**config.mk**
```make
export PLATFORM = asap7
export DESIGN_NAME = sev_seg_reader
export DESIGN_NICKNAME = d
export VERILOG_FILES = /design/src/rtl/sev_seg_reader.sv
export SDC_FILE = /design/constraint.sdc
export NUM_CORES = 1
export LEC_CHECK = 0
export BUFFER_PORTS_ARGS = -buffer_cell BUFx4_ASAP7_75t_R
export CAP_MARGIN = 20
export CELL_PAD_IN_SITES_DETAIL_PLACEMENT = 0
export CELL_PAD_IN_SITES_GLOBAL_PLACEMENT = 1
export CORE_MARGIN = 2.5
export CORE_UTILIZATION = 43
export CORNER = WC
export CTS_CLUSTER_SIZE = 12
export DETAILED_ROUTE_END_ITERATION = 8
export PLACE_DENSITY_LB_ADDON = 0.1
export SETUP_SLACK_MARGIN = 5.0
export SYNTH_ARGS = -nofsm -noshare
export SYNTH_HDL_FRONTEND = slang
export SYNTH_SLANG_ARGS = --single-unit
```
**constraint.sdc**
```tcl
# times in ps, capacitances in fF
create_clock -name clk -period 679 [get_ports clk]
set_clock_uncertainty 5 [all_clocks]
set_input_delay 33.95 -clock clk [delete_from_list [all_inputs] [get_ports clk]]
set_output_delay 33.95 -clock clk [all_outputs]
set_load 2 [all_outputs]
```
**src/rtl/sev_seg_reader.sv**
```systemverilog
// sev_seg_reader
// Watches a multiplexed, active-low seven-segment display bus and recovers,
// for each digit, the hex nibble and decimal point being shown. Patterns that
// are not one of the 16 hex glyphs are flagged as errors; all-dark patterns
// are flagged as blank.
//
// Ports:
//   clk, rst_n  clock and asynchronous active-low reset
//   seg_n       segment lines a..g on bits 0..6, active-low
//   dp_n        decimal point line, active-low
//   dig_n       per-digit enables, active-low, bit i selects digit i
//   hex_out     recovered nibbles, digit i at [4i+3:4i]
//   dp_out      recovered decimal points, 1 = lit
//   valid       digit holds a fresh, legal glyph
//   err         last commit to the digit was an illegal pattern
//   blank       last commit to the digit had all segments dark
//   upd         one-cycle pulse on every commit
//   upd_idx     digit index of the commit signalled by upd
module sev_seg_reader #(
  parameter int NUM_DIGITS  = 4,
  parameter int STABLE_CYC  = 4,
  parameter int TIMEOUT_CYC = 1024,
  localparam int IDX_W = (NUM_DIGITS > 1) ? $clog2(NUM_DIGITS) : 1
) (
  input  logic                    clk,
  input  logic                    rst_n,
  input  logic [6:0]              seg_n,
  input  logic                    dp_n,
  input  logic [NUM_DIGITS-1:0]   dig_n,
  output logic [4*NUM_DIGITS-1:0] hex_out,
  output logic [NUM_DIGITS-1:0]   dp_out,
  output logic [NUM_DIGITS-1:0]   valid,
  output logic [NUM_DIGITS-1:0]   err,
  output logic [NUM_DIGITS-1:0]   blank,
  output logic                    upd,
  output logic [IDX_W-1:0]        upd_idx
);

  localparam int CNT_W = $clog2(STABLE_CYC + 1);
  localparam int TO_W  = $clog2(TIMEOUT_CYC + 1);

  typedef enum logic [1:0] {IDLE, COUNT, HELD} state_t;

  logic [6:0]            seg_s1, seg_s2;
  logic                  dp_s1, dp_s2;
  logic [NUM_DIGITS-1:0] dig_s1, dig_s2;

  logic [6:0]            lit;
  logic                  dpl;
  logic [NUM_DIGITS-1:0] en;

  state_t                state;
  logic [CNT_W-1:0]      cnt;
  logic [IDX_W-1:0]      lat_idx;
  logic [6:0]            lat_lit;
  logic                  lat_dpl;
  logic [TO_W-1:0]       to_cnt [NUM_DIGITS];

  logic                  one_hot;
  logic [IDX_W-1:0]      cur_idx;
  logic [3:0]            glyph_nib;
  logic                  glyph_ok;
  logic                  glyph_blank;
  logic                  same;
  logic                  do_latch;
  logic                  do_inc;
  logic [CNT_W-1:0]      cnt_next;
  logic                  commit;

  // Two-flop synchronizers; everything downstream sees only the *_s2 copies.
  always_ff @(posedge clk or negedge rst_n) begin
    if (!rst_n) begin
      seg_s1 <= '0;
      seg_s2 <= '0;
      dp_s1  <= 1'b0;
      dp_s2  <= 1'b0;
      dig_s1 <= '0;
      dig_s2 <= '0;
    end else begin
      seg_s1 <= seg_n;
      seg_s2 <= seg_s1;
      dp_s1  <= dp_n;
      dp_s2  <= dp_s1;
      dig_s1 <= dig_n;
      dig_s2 <= dig_s1;
    end
  end

  assign lit = ~seg_s2;
  assign dpl = ~dp_s2;
  assign en  = ~dig_s2;

  // Glyph decode of the current lit pattern (bits g..a).
  always_comb begin
    glyph_ok  = 1'b1;
    glyph_nib = 4'h0;
    case (lit)
      7'h3F: glyph_nib = 4'h0;
      7'h06: glyph_nib = 4'h1;
      7'h5B: glyph_nib = 4'h2;
      7'h4F: glyph_nib = 4'h3;
      7'h66: glyph_nib = 4'h4;
      7'h6D: glyph_nib = 4'h5;
      7'h7D: glyph_nib = 4'h6;
      7'h07: glyph_nib = 4'h7;
      7'h7F: glyph_nib = 4'h8;
      7'h67: glyph_nib = 4'h9;
      7'h77: glyph_nib = 4'hA;
      7'h7C: glyph_nib = 4'hB;
      7'h39: glyph_nib = 4'hC;
      7'h5E: glyph_nib = 4'hD;
      7'h79: glyph_nib = 4'hE;
      7'h71: glyph_nib = 4'hF;
      default: glyph_ok = 1'b0;
    endcase
    glyph_blank = (lit == 7'h00);
  end

  // Active digit index and the latch/increment/commit decision. A commit
  // happens on the edge where the stability count would reach STABLE_CYC,
  // which with STABLE_CYC=1 is the latching edge itself.
  always_comb begin
    one_hot = $onehot(en);
    cur_idx = '0;
    for (int i = 0; i < NUM_DIGITS; i++) begin
      if (en[i]) cur_idx = IDX_W'(i);
    end
    same     = (cur_idx == lat_idx) && (lit == lat_lit) && (dpl == lat_dpl);
    do_latch = one_hot && ((state == IDLE) || !same);
    do_inc   = one_hot && (state == COUNT) && same;
    cnt_next = do_latch ? CNT_W'(1) : cnt + CNT_W'(1);
    commit   = (do_latch || do_inc) && (cnt_next == CNT_W'(STABLE_CYC));
  end

  // Stability FSM, per-digit result registers and timeout counters.
  // A commit to a digit takes priority over its timeout expiring.
  always_ff @(posedge clk or negedge rst_n) begin
    if (!rst_n) begin
      state   <= IDLE;
      cnt     <= '0;
      lat_idx <= '0;
      lat_lit <= '0;
      lat_dpl <= 1'b0;
      hex_out <= '0;
      dp_out  <= '0;
      valid   <= '0;
      err     <= '0;
      blank   <= '0;
      upd     <= 1'b0;
      upd_idx <= '0;
      for (int i = 0; i < NUM_DIGITS; i++) to_cnt[i] <= '0;
    end else begin
      if (!one_hot) begin
        state <= IDLE;
        cnt   <= '0;
      end else if (do_latch) begin
        lat_idx <= cur_idx;
        lat_lit <= lit;
        lat_dpl <= dpl;
        cnt     <= cnt_next;
        state   <= commit ? HELD : COUNT;
      end else if (do_inc) begin
        cnt   <= cnt_next;
        state <= commit ? HELD : COUNT;
      end

      upd <= commit;
      if (commit) upd_idx <= cur_idx;

      for (int i = 0; i < NUM_DIGITS; i++) begin
        if (commit && (cur_idx == IDX_W'(i))) begin
          to_cnt[i] <= '0;
          dp_out[i] <= dpl;
          if (glyph_ok) begin
            hex_out[4*i +: 4] <= glyph_nib;
            valid[i] <= 1'b1;
            err[i]   <= 1'b0;
            blank[i] <= 1'b0;
          end else if (glyph_blank) begin
            valid[i] <= 1'b0;
            err[i]   <= 1'b0;
            blank[i] <= 1'b1;
          end else begin
            valid[i] <= 1'b0;
            err[i]   <= 1'b1;
            blank[i] <= 1'b0;
          end
        end else begin
          if (to_cnt[i] != TO_W'(TIMEOUT_CYC)) to_cnt[i] <= to_cnt[i] + TO_W'(1);
          if (to_cnt[i] == TO_W'(TIMEOUT_CYC - 1)) valid[i] <= 1'b0;
        end
      end
    end
  end

endmodule

```
==> summary.txt, run 1 <==
Placed design
  • Placed Cells: 783
  • Pre-CTS WS: 103 ps
  • Placed cell area: 94.9 sq um
  • # port buffers: 48
  • GPL Wtd Cong: 0.571
  • Final HPWL DP: 1.14 mm

Detailed routing
  • 1st-pass router iterations: 4
  • Iteration-0 DRC Markers: 184
  • Vias/cell: 6.41
  • WL M2: 606 um
  • Final WL: 1.60 mm
  • WL M3: 834 um
  • Post-DRT Antenna Nets: 0
  • Wire per inst: 1.84 um
  • DRC: 0
  • M4 wire length: 121 um
  • Via count: 5573

Worst setup path
  • Worst R2R End: hex_out[1]
  • CP required: 762 ps
  • Crit Path Max Fanout: 10
  • Setup CP Type: register to register
  • Worst R2R Path Depth: 7
  • Arrival time of the worst setup path: 671 ps
  • Crit path launch type: register
  • Reg-to-reg setup timing slack: 91 ps
  • Worst r2r src: dig_s2[2]
  • CP endpoint kind: register

Clock network
  • CTS root buffer: BUFx4
  • Clock Pin Slew Worst Setup and Hold Paths: 21 ps
  • H-tree depth: 4
  • Num CTS Buffers: 17
  • CTS Hold Bufs: 52
  • Worst-Skew Late Latency: 125 ps
  • Clock Tree Buf Depth: 2
  • Post-CTS setup buffers: 0
  • CTS sink cnt: 118
  • CTS tree: built

Synthesis
  • Mapped Avg Cell Area: 0.159 sq um
  • Register area share after synthesis: 0.539
  • Flops & latches, synth: 118
  • Mapped Cells: 523
  • Post-Synthesis Cell Area: 83.1 sq um
  • Post-synth top flop: DFFASRHQNx1
  • Number of distinct library cells after synthesis: 38
  • Asr flop ratio synth: 1.00
  • Warnings from Yosys: 1

Global route
  • Grt M2 use: 0.118
  • Vias in the first global route: 5110
  • GRT Total Usage: 0.0546
  • GR Util M3: 0.113
  • First-pass GRT wire length: 2.56 mm
  • Gr ovfl total: 0
  • GR M4 Demand/Resource: 0.0185
  • Most Used Layer, Global Route: M2
  • Largest net degree at the start of global routing: 68

Run
  • Max-Cap Viols: 0

Floorplanning
  • Initial Utilization: 0.445
  • Number of I/O pins: 49
  • Die Span X: 18.9 um
  • Core area: 187 sq um
  • DIE HEIGHT: 18.9 um
  • Full die area: 357 sq um
  • FP Rows: 50

Pwr
  • Pwr dens: 3190 nW/um^2
  • Tot Pwr: 333 uW
  • Peak supply drop: 1580 uV
  • Static leakage: 1200 nW

STA
  • Worst Tran Pin Value: 162 ps
  • Slew margin rel.: 0.495
  • Final worst path period need: 588 ps
  • Unrepaired setup endpoints after global routing: no
  • Final setup TNS: 0 ps
  • Final hold vios: 0
  • Worst Slack Setup Final: 90.9 ps
  • Peak Freq: 1700 MHz
  • Fin crit share: 0.866
  • Max Slew Vio Count: 0
  • WHS: 20.5 ps
  • Setup violators final: 0

Status
  • Status: finished clean

Cells and area
  • Share of cells above drive strength 1: 0.338
  • # diodes: 0
  • Final instance area: 104 sq um
  • Final net count: 770
  • Layout Cells excl Fill: 869
  • Area growth, synth to finish: 25.6%
  • Core Util, Final: 0.559

Hold path
  • Worst min-delay path class: primary input to asynchronous set/reset pin
-- state kept, by name, summed over array words and instances (netlist names), 2 cells and up --
register  count
dp_out        4
blank         4
dig_s2        4
cnt           3
state         2
hex_out      16
seg_s1        7
valid         4
err           4
lat_lit       7
to_cnt       44
lat_idx       2
seg_s2        7
upd_idx       2
dig_s1        4
-- report_power, final --
| part | total (mW) | leakage (nW) | internal (mW) | switching (mW) |
|---|---|---|---|---|
| registers | 0.116 | 252 | 0.112 | 0.00368 |
| clock network | 0.183 | 105 | 0.118 | 0.0651 |
| logic | 0.0347 | 847 | 0.0157 | 0.0181 |
-- cells by family (layout without fill, tap and decap cells) --
family                 count (synthesis)  count (layout)  share of synthesized area
XOR/XNOR                              33              33                     0.0637
AO/OA/AOI/OAI                         83              83                      0.107
buffers and inverters                 90             219                     0.0639
other                                  1             118                   0.000527
AND/OR/NAND/NOR                      198             198                      0.227
flip-flops                           118             118                      0.539
-- synthesized netlist by cell type, types with 3 or more instances --
cell type	count	share of area
AND2x2	24	0.025
AND3x1	28	0.029
AND4x1	13	0.016
AND5x1	8	0.011
AO21x1	20	0.021
AO21x2	5	0.0061
AOI21x1	8	0.011
BUFx3	5	0.0053
BUFx4f	3	0.0042
BUFx6f	6	0.011
DFFASRHQNx1	118	0.54
INVx1	70	0.037
INVx2	3	0.0021
NAND2x1	31	0.033
NOR2x1	26	0.027
OA211x2	4	0.0056
OA21x2	27	0.033
OAI21x1	15	0.021
OR2x2	8	0.0084
OR3x1	33	0.035
OR4x1	8	0.0098
OR5x1	8	0.011
XNOR2x2	9	0.017
XOR2x2	24	0.046
-- cells in the final DEF (no fill, tap or decap), types with 2 or more instances in the layout --
cell / instances
DFFASRHQNx1: 118
TIEHIx1: 118
INVx1: 70
BUFx2: 65
BUFx4: 48
OR3x1: 33
NAND2x1: 31
AND3x1: 28
OA21x2: 27
NOR2x1: 26
XOR2x2: 24
AND2x2: 24
AO21x1: 20
BUFx10: 20
OAI21x1: 15
AND4x1: 13
XNOR2x2: 9
OR4x1: 8
OR5x1: 8
OR2x2: 8
AND5x1: 8
AOI21x1: 8
AO21x2: 5
OA211x2: 4
BUFx8: 4
INVx3: 4
INVx2: 3
AND2x4: 2
NOR2x2: 2
OR4x2: 2
NAND3x1: 2
BUFx5: 2
BUFx6f: 2
-- critical path, stage by stage, from the launching register on --
cell         delay (ps)
DFFASRHQNx1         115
INVx1                41
AO21x1               46
XNOR2x2              66
OR3x1                66
OR5x1               131
NOR2x2               40
OA21x2               40
-- cell type report --
class,count,area (sq um)
fillers,952,82.3
flip-flops and latches,118,44.7
multi-input cells,314,33.0
repair buffers,114,10.0
tie cells,118,5.16
clock buffers,27,4.93
inverters,73,3.24
well taps,100,2.92
clock inverters,5,0.379
-- worst max path at each step --
stage	startpoint	end	slack [ps]	depth (start not counted)
2_1_floorplan	dig_s2[3]	hex_out[7]	147	9
3_3_place_gp	dp_s2	hex_out[2]	116	7
3_5_place_dp	dig_s2[2]	hex_out[1]	103	7
4_1_cts	dig_s2[2]	hex_out[1]	96	7
5_1_grt	dig_s2[2]	hex_out[2]	73	7
6_report	dig_s2[2]	hex_out[1]	91	7
-- routing by layer --
layer,vias up,share of wire
M5,4,0.024
M2,3131,0.38
M6,0,0.00062
M7,-,0
M1,2090,-
M3,285,0.52
M4,63,0.076
(Power assumes the default switching activity.)
==> inputs of run 2 (changes only) <==
==> constraint.sdc (replaced) <==
# times in ps, capacitances in fF
create_clock -name clk -period 590 [get_ports clk]
set_clock_uncertainty 5 [all_clocks]
set_input_delay 29.5 -clock clk [delete_from_list [all_inputs] [get_ports clk]]
set_output_delay 29.5 -clock clk [all_outputs]
set_load 2 [all_outputs]
==> summary.txt, run 2 (synthesis gave the netlist of run 1 again) <==
STA
  • Max Slew Vio Count: 0
  • Final hold vios: 0
  • Final worst path period need: 574 ps
  • WHS: 2.36 ps
  • Setup violators final: 0
  • Peak Freq: 1740 MHz
  • Fin crit share: 0.974
  • Unrepaired setup endpoints after global routing: no
  • Slew margin rel.: 0.465
  • Worst Tran Pin Value: 171 ps
  • Final setup TNS: 0 ps

Detailed routing
  • Via count: 5516
  • Vias/cell: 6.28
  • DRC: 0
  • Final WL: 1.59 mm
  • 1st-pass router iterations: 4
  • Wire per inst: 1.81 um
  • Iteration-0 DRC Markers: 95
  • Post-DRT Antenna Nets: 0

Global route
  • First-pass GRT wire length: 2.57 mm
  • GR M4 Demand/Resource: 0.0189
  • Grt M2 use: 0.116
  • GR Util M3: 0.116
  • Vias in the first global route: 5198
  • Most Used Layer, Global Route: M2
  • GRT Total Usage: 0.0545
  • Gr ovfl total: 0
  • Largest net degree at the start of global routing: 73

Cells and area
  • Area growth, synth to finish: 26.2%
  • # diodes: 0
  • Final net count: 779
  • Largest register FFs: 44
  • Most frequent cells in the layout: DFFASRHQNx1, TIEHIx1, BUFx2
  • Register bank with the most flops: to_cnt
  • Largest registers: to_cnt x44, hex_out x16
  • Share of cells above drive strength 1: 0.346

Floorplanning
  • DIE HEIGHT: 18.9 um
  • Initial Utilization: 0.445
  • Number of I/O pins: 49
  • Core area: 187 sq um
  • FP Rows: 50
  • Die Span X: 18.9 um
  • Full die area: 357 sq um

Worst setup path
  • Crit path launch type: register
  • CP required: 672 ps
  • Crit Path Max Fanout: 11
  • Arrival time of the worst setup path: 657 ps
  • Setup CP Type: register to register
  • CP endpoint kind: register
  • Worst r2r src: seg_s2[3]
  • Reg-to-reg setup timing slack: 16 ps
  • Worst R2R End: hex_out[6]
  • Worst R2R Path Depth: 8

Pwr
  • Switching share of power: 0.274
  • Net Sw Power: 103 uW
  • Sequential fraction of design power: 0.351
  • Gate power share: 0.105
  • Peak supply drop: 1470 uV
  • Clock power frac: 0.544
  • Pwr dens: 3600 nW/um^2
  • Static leakage: 1210 nW
  • Pint: 273 uW

Run
  • Max-Cap Viols: 0

Clock network
  • CTS Hold Bufs: 52
  • Worst-Skew Late Latency: 123 ps
  • CTS root buffer: BUFx4
  • Clock Pin Slew Worst Setup and Hold Paths: 23 ps
  • CTS sink cnt: 118
  • H-tree depth: 4
  • CTS tree: built
  • Num CTS Buffers: 17
  • Post-CTS setup buffers: 0
  • Clock Tree Buf Depth: 2

Status
  • Status: finished clean

Placed design
  • Final HPWL DP: 1.14 mm
  • # port buffers: 48
  • GPL Wtd Cong: 0.539

Hold path
  • Worst min-delay path class: primary input to asynchronous set/reset pin
-- run 2: worst max-delay path, stage by stage, from the launching register on --
cell and delay (ps):
DFFASRHQNx1 92, BUFx2 62, NAND2x1 34, OR5x1 87, OA21x2 39, OA211x2 67
NAND3x2 53, AND2x2 58, OA21x2 37
-- run 2: how the worst max path moves through the flow --
stage / startpoint / endpoint / slack, ps / cells past startpoint
floorplan: dig_s2[3] / hex_out[7] / 58 / 9
global placement: seg_s2[3] / hex_out[5] / 30 / 8
detailed placement: seg_s2[3] / hex_out[6] / 27 / 8
CTS: seg_s2[3] / hex_out[6] / 16 / 8
global route: seg_s2[3] / hex_out[6] / 5 / 8
finish: seg_s2[3] / hex_out[6] / 16 / 8
-- run 2: layout make-up --
class | count | area, sq um
Fill cell | 1016 | 81.8
Sequential cell | 118 | 44.7
Multi-Input combinational cell | 314 | 33.0
Timing Repair Buffer | 123 | 10.6
Tie cell | 118 | 5.16
Clock buffer | 23 | 4.43
Inverter | 73 | 3.24
Tap cell | 100 | 2.92
Clock inverter | 9 | 0.758
-- run 2: metal layers --
| layer | routed length [um] | share of wire | up-vias |
|---|---|---|---|
| M1 | - | - | 2108 |
| M2 | 627 | 0.40 | 3149 |
| M3 | 832 | 0.52 | 214 |
| M4 | 95 | 0.060 | 45 |
| M5 | 31 | 0.020 | 0 |
| M6 | 0 | 0 | 0 |
| M7 | 0 | 0 | - |
-- run 2: power groups by stage --
stage,clock (mW),combinational [mW],sequential [mW]
6_report,0.205,0.0398,0.133
5_1_grt,0.216,0.0421,0.133
4_1_cts,0.209,0.0396,0.133
3_5_place_dp,0,0.0348,0.135
3_3_place_gp,0,0.0347,0.135
2_1_floorplan,0,0.0268,0.135
-- run 2: per-stage QoR --
stage	std cells	utilization	setup slack, ps	cell area, sq um	total power, mW
after floorplan	640	-	58.4	88.2	0.162
final	878	0.561	15.5	105	0.378
after detailed placement	794	0.513	27.3	95.7	0.170
after global routing	878	0.561	5.13	105	0.391
after CTS	878	0.561	16.0	105	0.381
after global placement	794	0.513	30.3	95.7	0.170
==> inputs of run 3 (changes only) <==
--- a/config.mk
+++ b/config.mk
@@ -9,7 +9,7 @@
 export CAP_MARGIN = 20
 export CELL_PAD_IN_SITES_DETAIL_PLACEMENT = 0
 export CELL_PAD_IN_SITES_GLOBAL_PLACEMENT = 1
-export CORE_MARGIN = 2.5
+export CORE_MARGIN = 1.2
 export CORE_UTILIZATION = 43
 export CORNER = WC
 export CTS_CLUSTER_SIZE = 12
==> constraint.sdc (replaced) <==
# times in ps, capacitances in fF
create_clock -name clk -period 740 [get_ports clk]
set_clock_uncertainty 5 [all_clocks]
set_input_delay 37 -clock clk [delete_from_list [all_inputs] [get_ports clk]]
set_output_delay 37 -clock clk [all_outputs]
set_load 2 [all_outputs]
==> summary.txt, run 3 (synthesis gave the netlist of run 1 again) <==
Status
  • Status: finished clean

Cells and area
  • # fillers: 1003
  • Register bank with the most flops: to_cnt
  • Share of cells above drive strength 1: 0.331
  • Area growth, synth to finish: 24.7%
  • # diodes: 0
  • Largest registers: to_cnt x44, hex_out x16
  • Largest register FFs: 44
  • Final net count: 765
  • Most frequent cells in the layout: DFFASRHQNx1, TIEHIx1, INVx1

Clock network
  • CTS root buffer: BUFx4
  • H-tree depth: 4
  • CTS tree: built
  • CTS sink cnt: 118
  • Clock Tree Buf Depth: 2
  • Clock Pin Slew Worst Setup and Hold Paths: 23 ps
  • Num CTS Buffers: 17
  • Worst-Skew Late Latency: 123 ps

STA
  • Unrepaired setup endpoints after global routing: no
  • Setup violators final: 0
  • Final worst path period need: 629 ps
  • Peak Freq: 1590 MHz
  • Worst Tran Pin Value: 242 ps
  • Slew margin rel.: 0.245
  • WHS: 8.84 ps
  • Fin crit share: 0.850
  • Final setup TNS: 0 ps
  • Max Slew Vio Count: 0
  • Final hold vios: 0

Hold path
  • Worst min-delay path class: primary input to asynchronous set/reset pin

Detailed routing
  • Wire per inst: 1.75 um
  • Iteration-0 DRC Markers: 123
  • Final WL: 1.50 mm
  • Vias/cell: 6.28
  • DRC: 0
  • Post-DRT Antenna Nets: 0
  • Via count: 5408
  • 1st-pass router iterations: 3

Worst setup path
  • Reg-to-reg setup timing slack: 111 ps
  • Worst R2R End: hex_out[7]
  • Crit Path Max Fanout: 19
  • Worst R2R Path Depth: 7
  • Crit path launch type: register
  • Arrival time of the worst setup path: 710 ps
  • CP required: 821 ps
  • Setup CP Type: register to register
  • CP endpoint kind: register
  • Worst r2r src: dig_s2[3]

Global route
  • GRT Total Usage: 0.0716
  • Gr ovfl total: 0
  • Largest net degree at the start of global routing: 75
  • First-pass GRT wire length: 2.46 mm
  • Vias in the first global route: 5136

Pwr
  • Peak supply drop: 1410 uV
  • Sequential fraction of design power: 0.360
  • Static leakage: 1190 nW
  • Clock power frac: 0.534
  • Switching share of power: 0.266
  • Gate power share: 0.106
  • Pint: 215 uW
  • Net Sw Power: 78.5 uW
  • Pwr dens: 2850 nW/um^2

Floorplanning
  • Full die area: 266 sq um
  • Number of I/O pins: 49
  • FP Rows: 50
  • DIE HEIGHT: 16.3 um
  • Core area: 187 sq um
  • Die Span X: 16.3 um
  • Initial Utilization: 0.445

Placed design
  • # port buffers: 48
  • GPL Wtd Cong: 0.546
  • Final HPWL DP: 1.06 mm

Run
  • Max-Cap Viols: 0
run 3: changes by cell type in the layout (fill, tap and decap cells not counted):
cell	before	now
BUFx3	1	0
BUFx10	20	19
BUFx2	73	58
INVx3	5	3
INVx6	1	0
BUFx6f	1	4
run 3: how the worst max path moves through the flow:
stage / startpoint / slack [ps] / cells after the start / endpoint
final: dig_s2[3] / 111 / 7 / hex_out[7]
after global routing: dig_s2[3] / 95 / 7 / hex_out[7]
after floorplan: dig_s2[3] / 208 / 9 / hex_out[7]
after CTS: dig_s2[3] / 108 / 7 / hex_out[7]
after global placement: dig_s2[3] / 127 / 7 / hex_out[7]
after detailed placement: dig_s2[3] / 115 / 7 / hex_out[7]
run 3: repair_timing:
| item | 4_1_cts | 5_1_grt |
|---|---|---|
| setup buffers | 0 | 0 |
| endpoints found under the setup margin | 0 | 0 |
| hold buffers | 52 | 0 |
| endpoints found under the hold margin | 56 | 0 |
run 3: layout make-up:
| class | count | area, sq um | area share |
|---|---|---|---|
| well taps | 100 | 2.92 | 0.0282 |
| flip-flops and latches | 118 | 44.7 | 0.432 |
| multi-input cells | 314 | 33.0 | 0.318 |
| repair buffers | 109 | 9.65 | 0.0932 |
| tie cells | 118 | 5.16 | 0.0498 |
| inverters | 73 | 3.24 | 0.0313 |
| clock buffers | 23 | 4.40 | 0.0425 |
| clock inverters | 6 | 0.496 | 0.00479 |
run 3: worst max-delay path, stage by stage, from the launching register on:
cell and delay [ps]:
DFFASRHQNx1 125, INVx2 39, OR4x1 75, AO31x2 35
OR4x1 103, OR3x1 124, OA21x2 62, AOI21x1 19
run 3: power by group through the flow:
stage	logic [mW]	registers (mW)	clock network, mW
final	0.0312	0.106	0.158
after global routing	0.0332	0.106	0.166
after CTS	0.0306	0.106	0.161
after detailed placement	0.0269	0.108	0
after global placement	0.0268	0.108	0
after floorplan	0.0215	0.108	0
run 3: metal layers:
layer,track usage,wire length [um],vias up
M1,-,-,2077
M2,0.157,583,3077
M3,0.149,786,206
M4,0.0214,92,48
M5,0.0220,41,0
M6,0,0,0
M7,0,0,-
run 3: through the flow:
| stage | cell area [sq um] | utilization | std cells | power [mW] | setup WS [ps] |
|---|---|---|---|---|---|
| final | 104 | 0.555 | 861 | 0.295 | 111 |
| after global routing | 104 | 0.555 | 861 | 0.305 | 94.5 |
| after CTS | 103 | 0.553 | 859 | 0.297 | 108 |
| after detailed placement | 94.5 | 0.506 | 778 | 0.135 | 115 |
| after global placement | 94.5 | 0.506 | 778 | 0.135 | 127 |
| after floorplan | 88.2 | - | 640 | 0.129 | 208 |
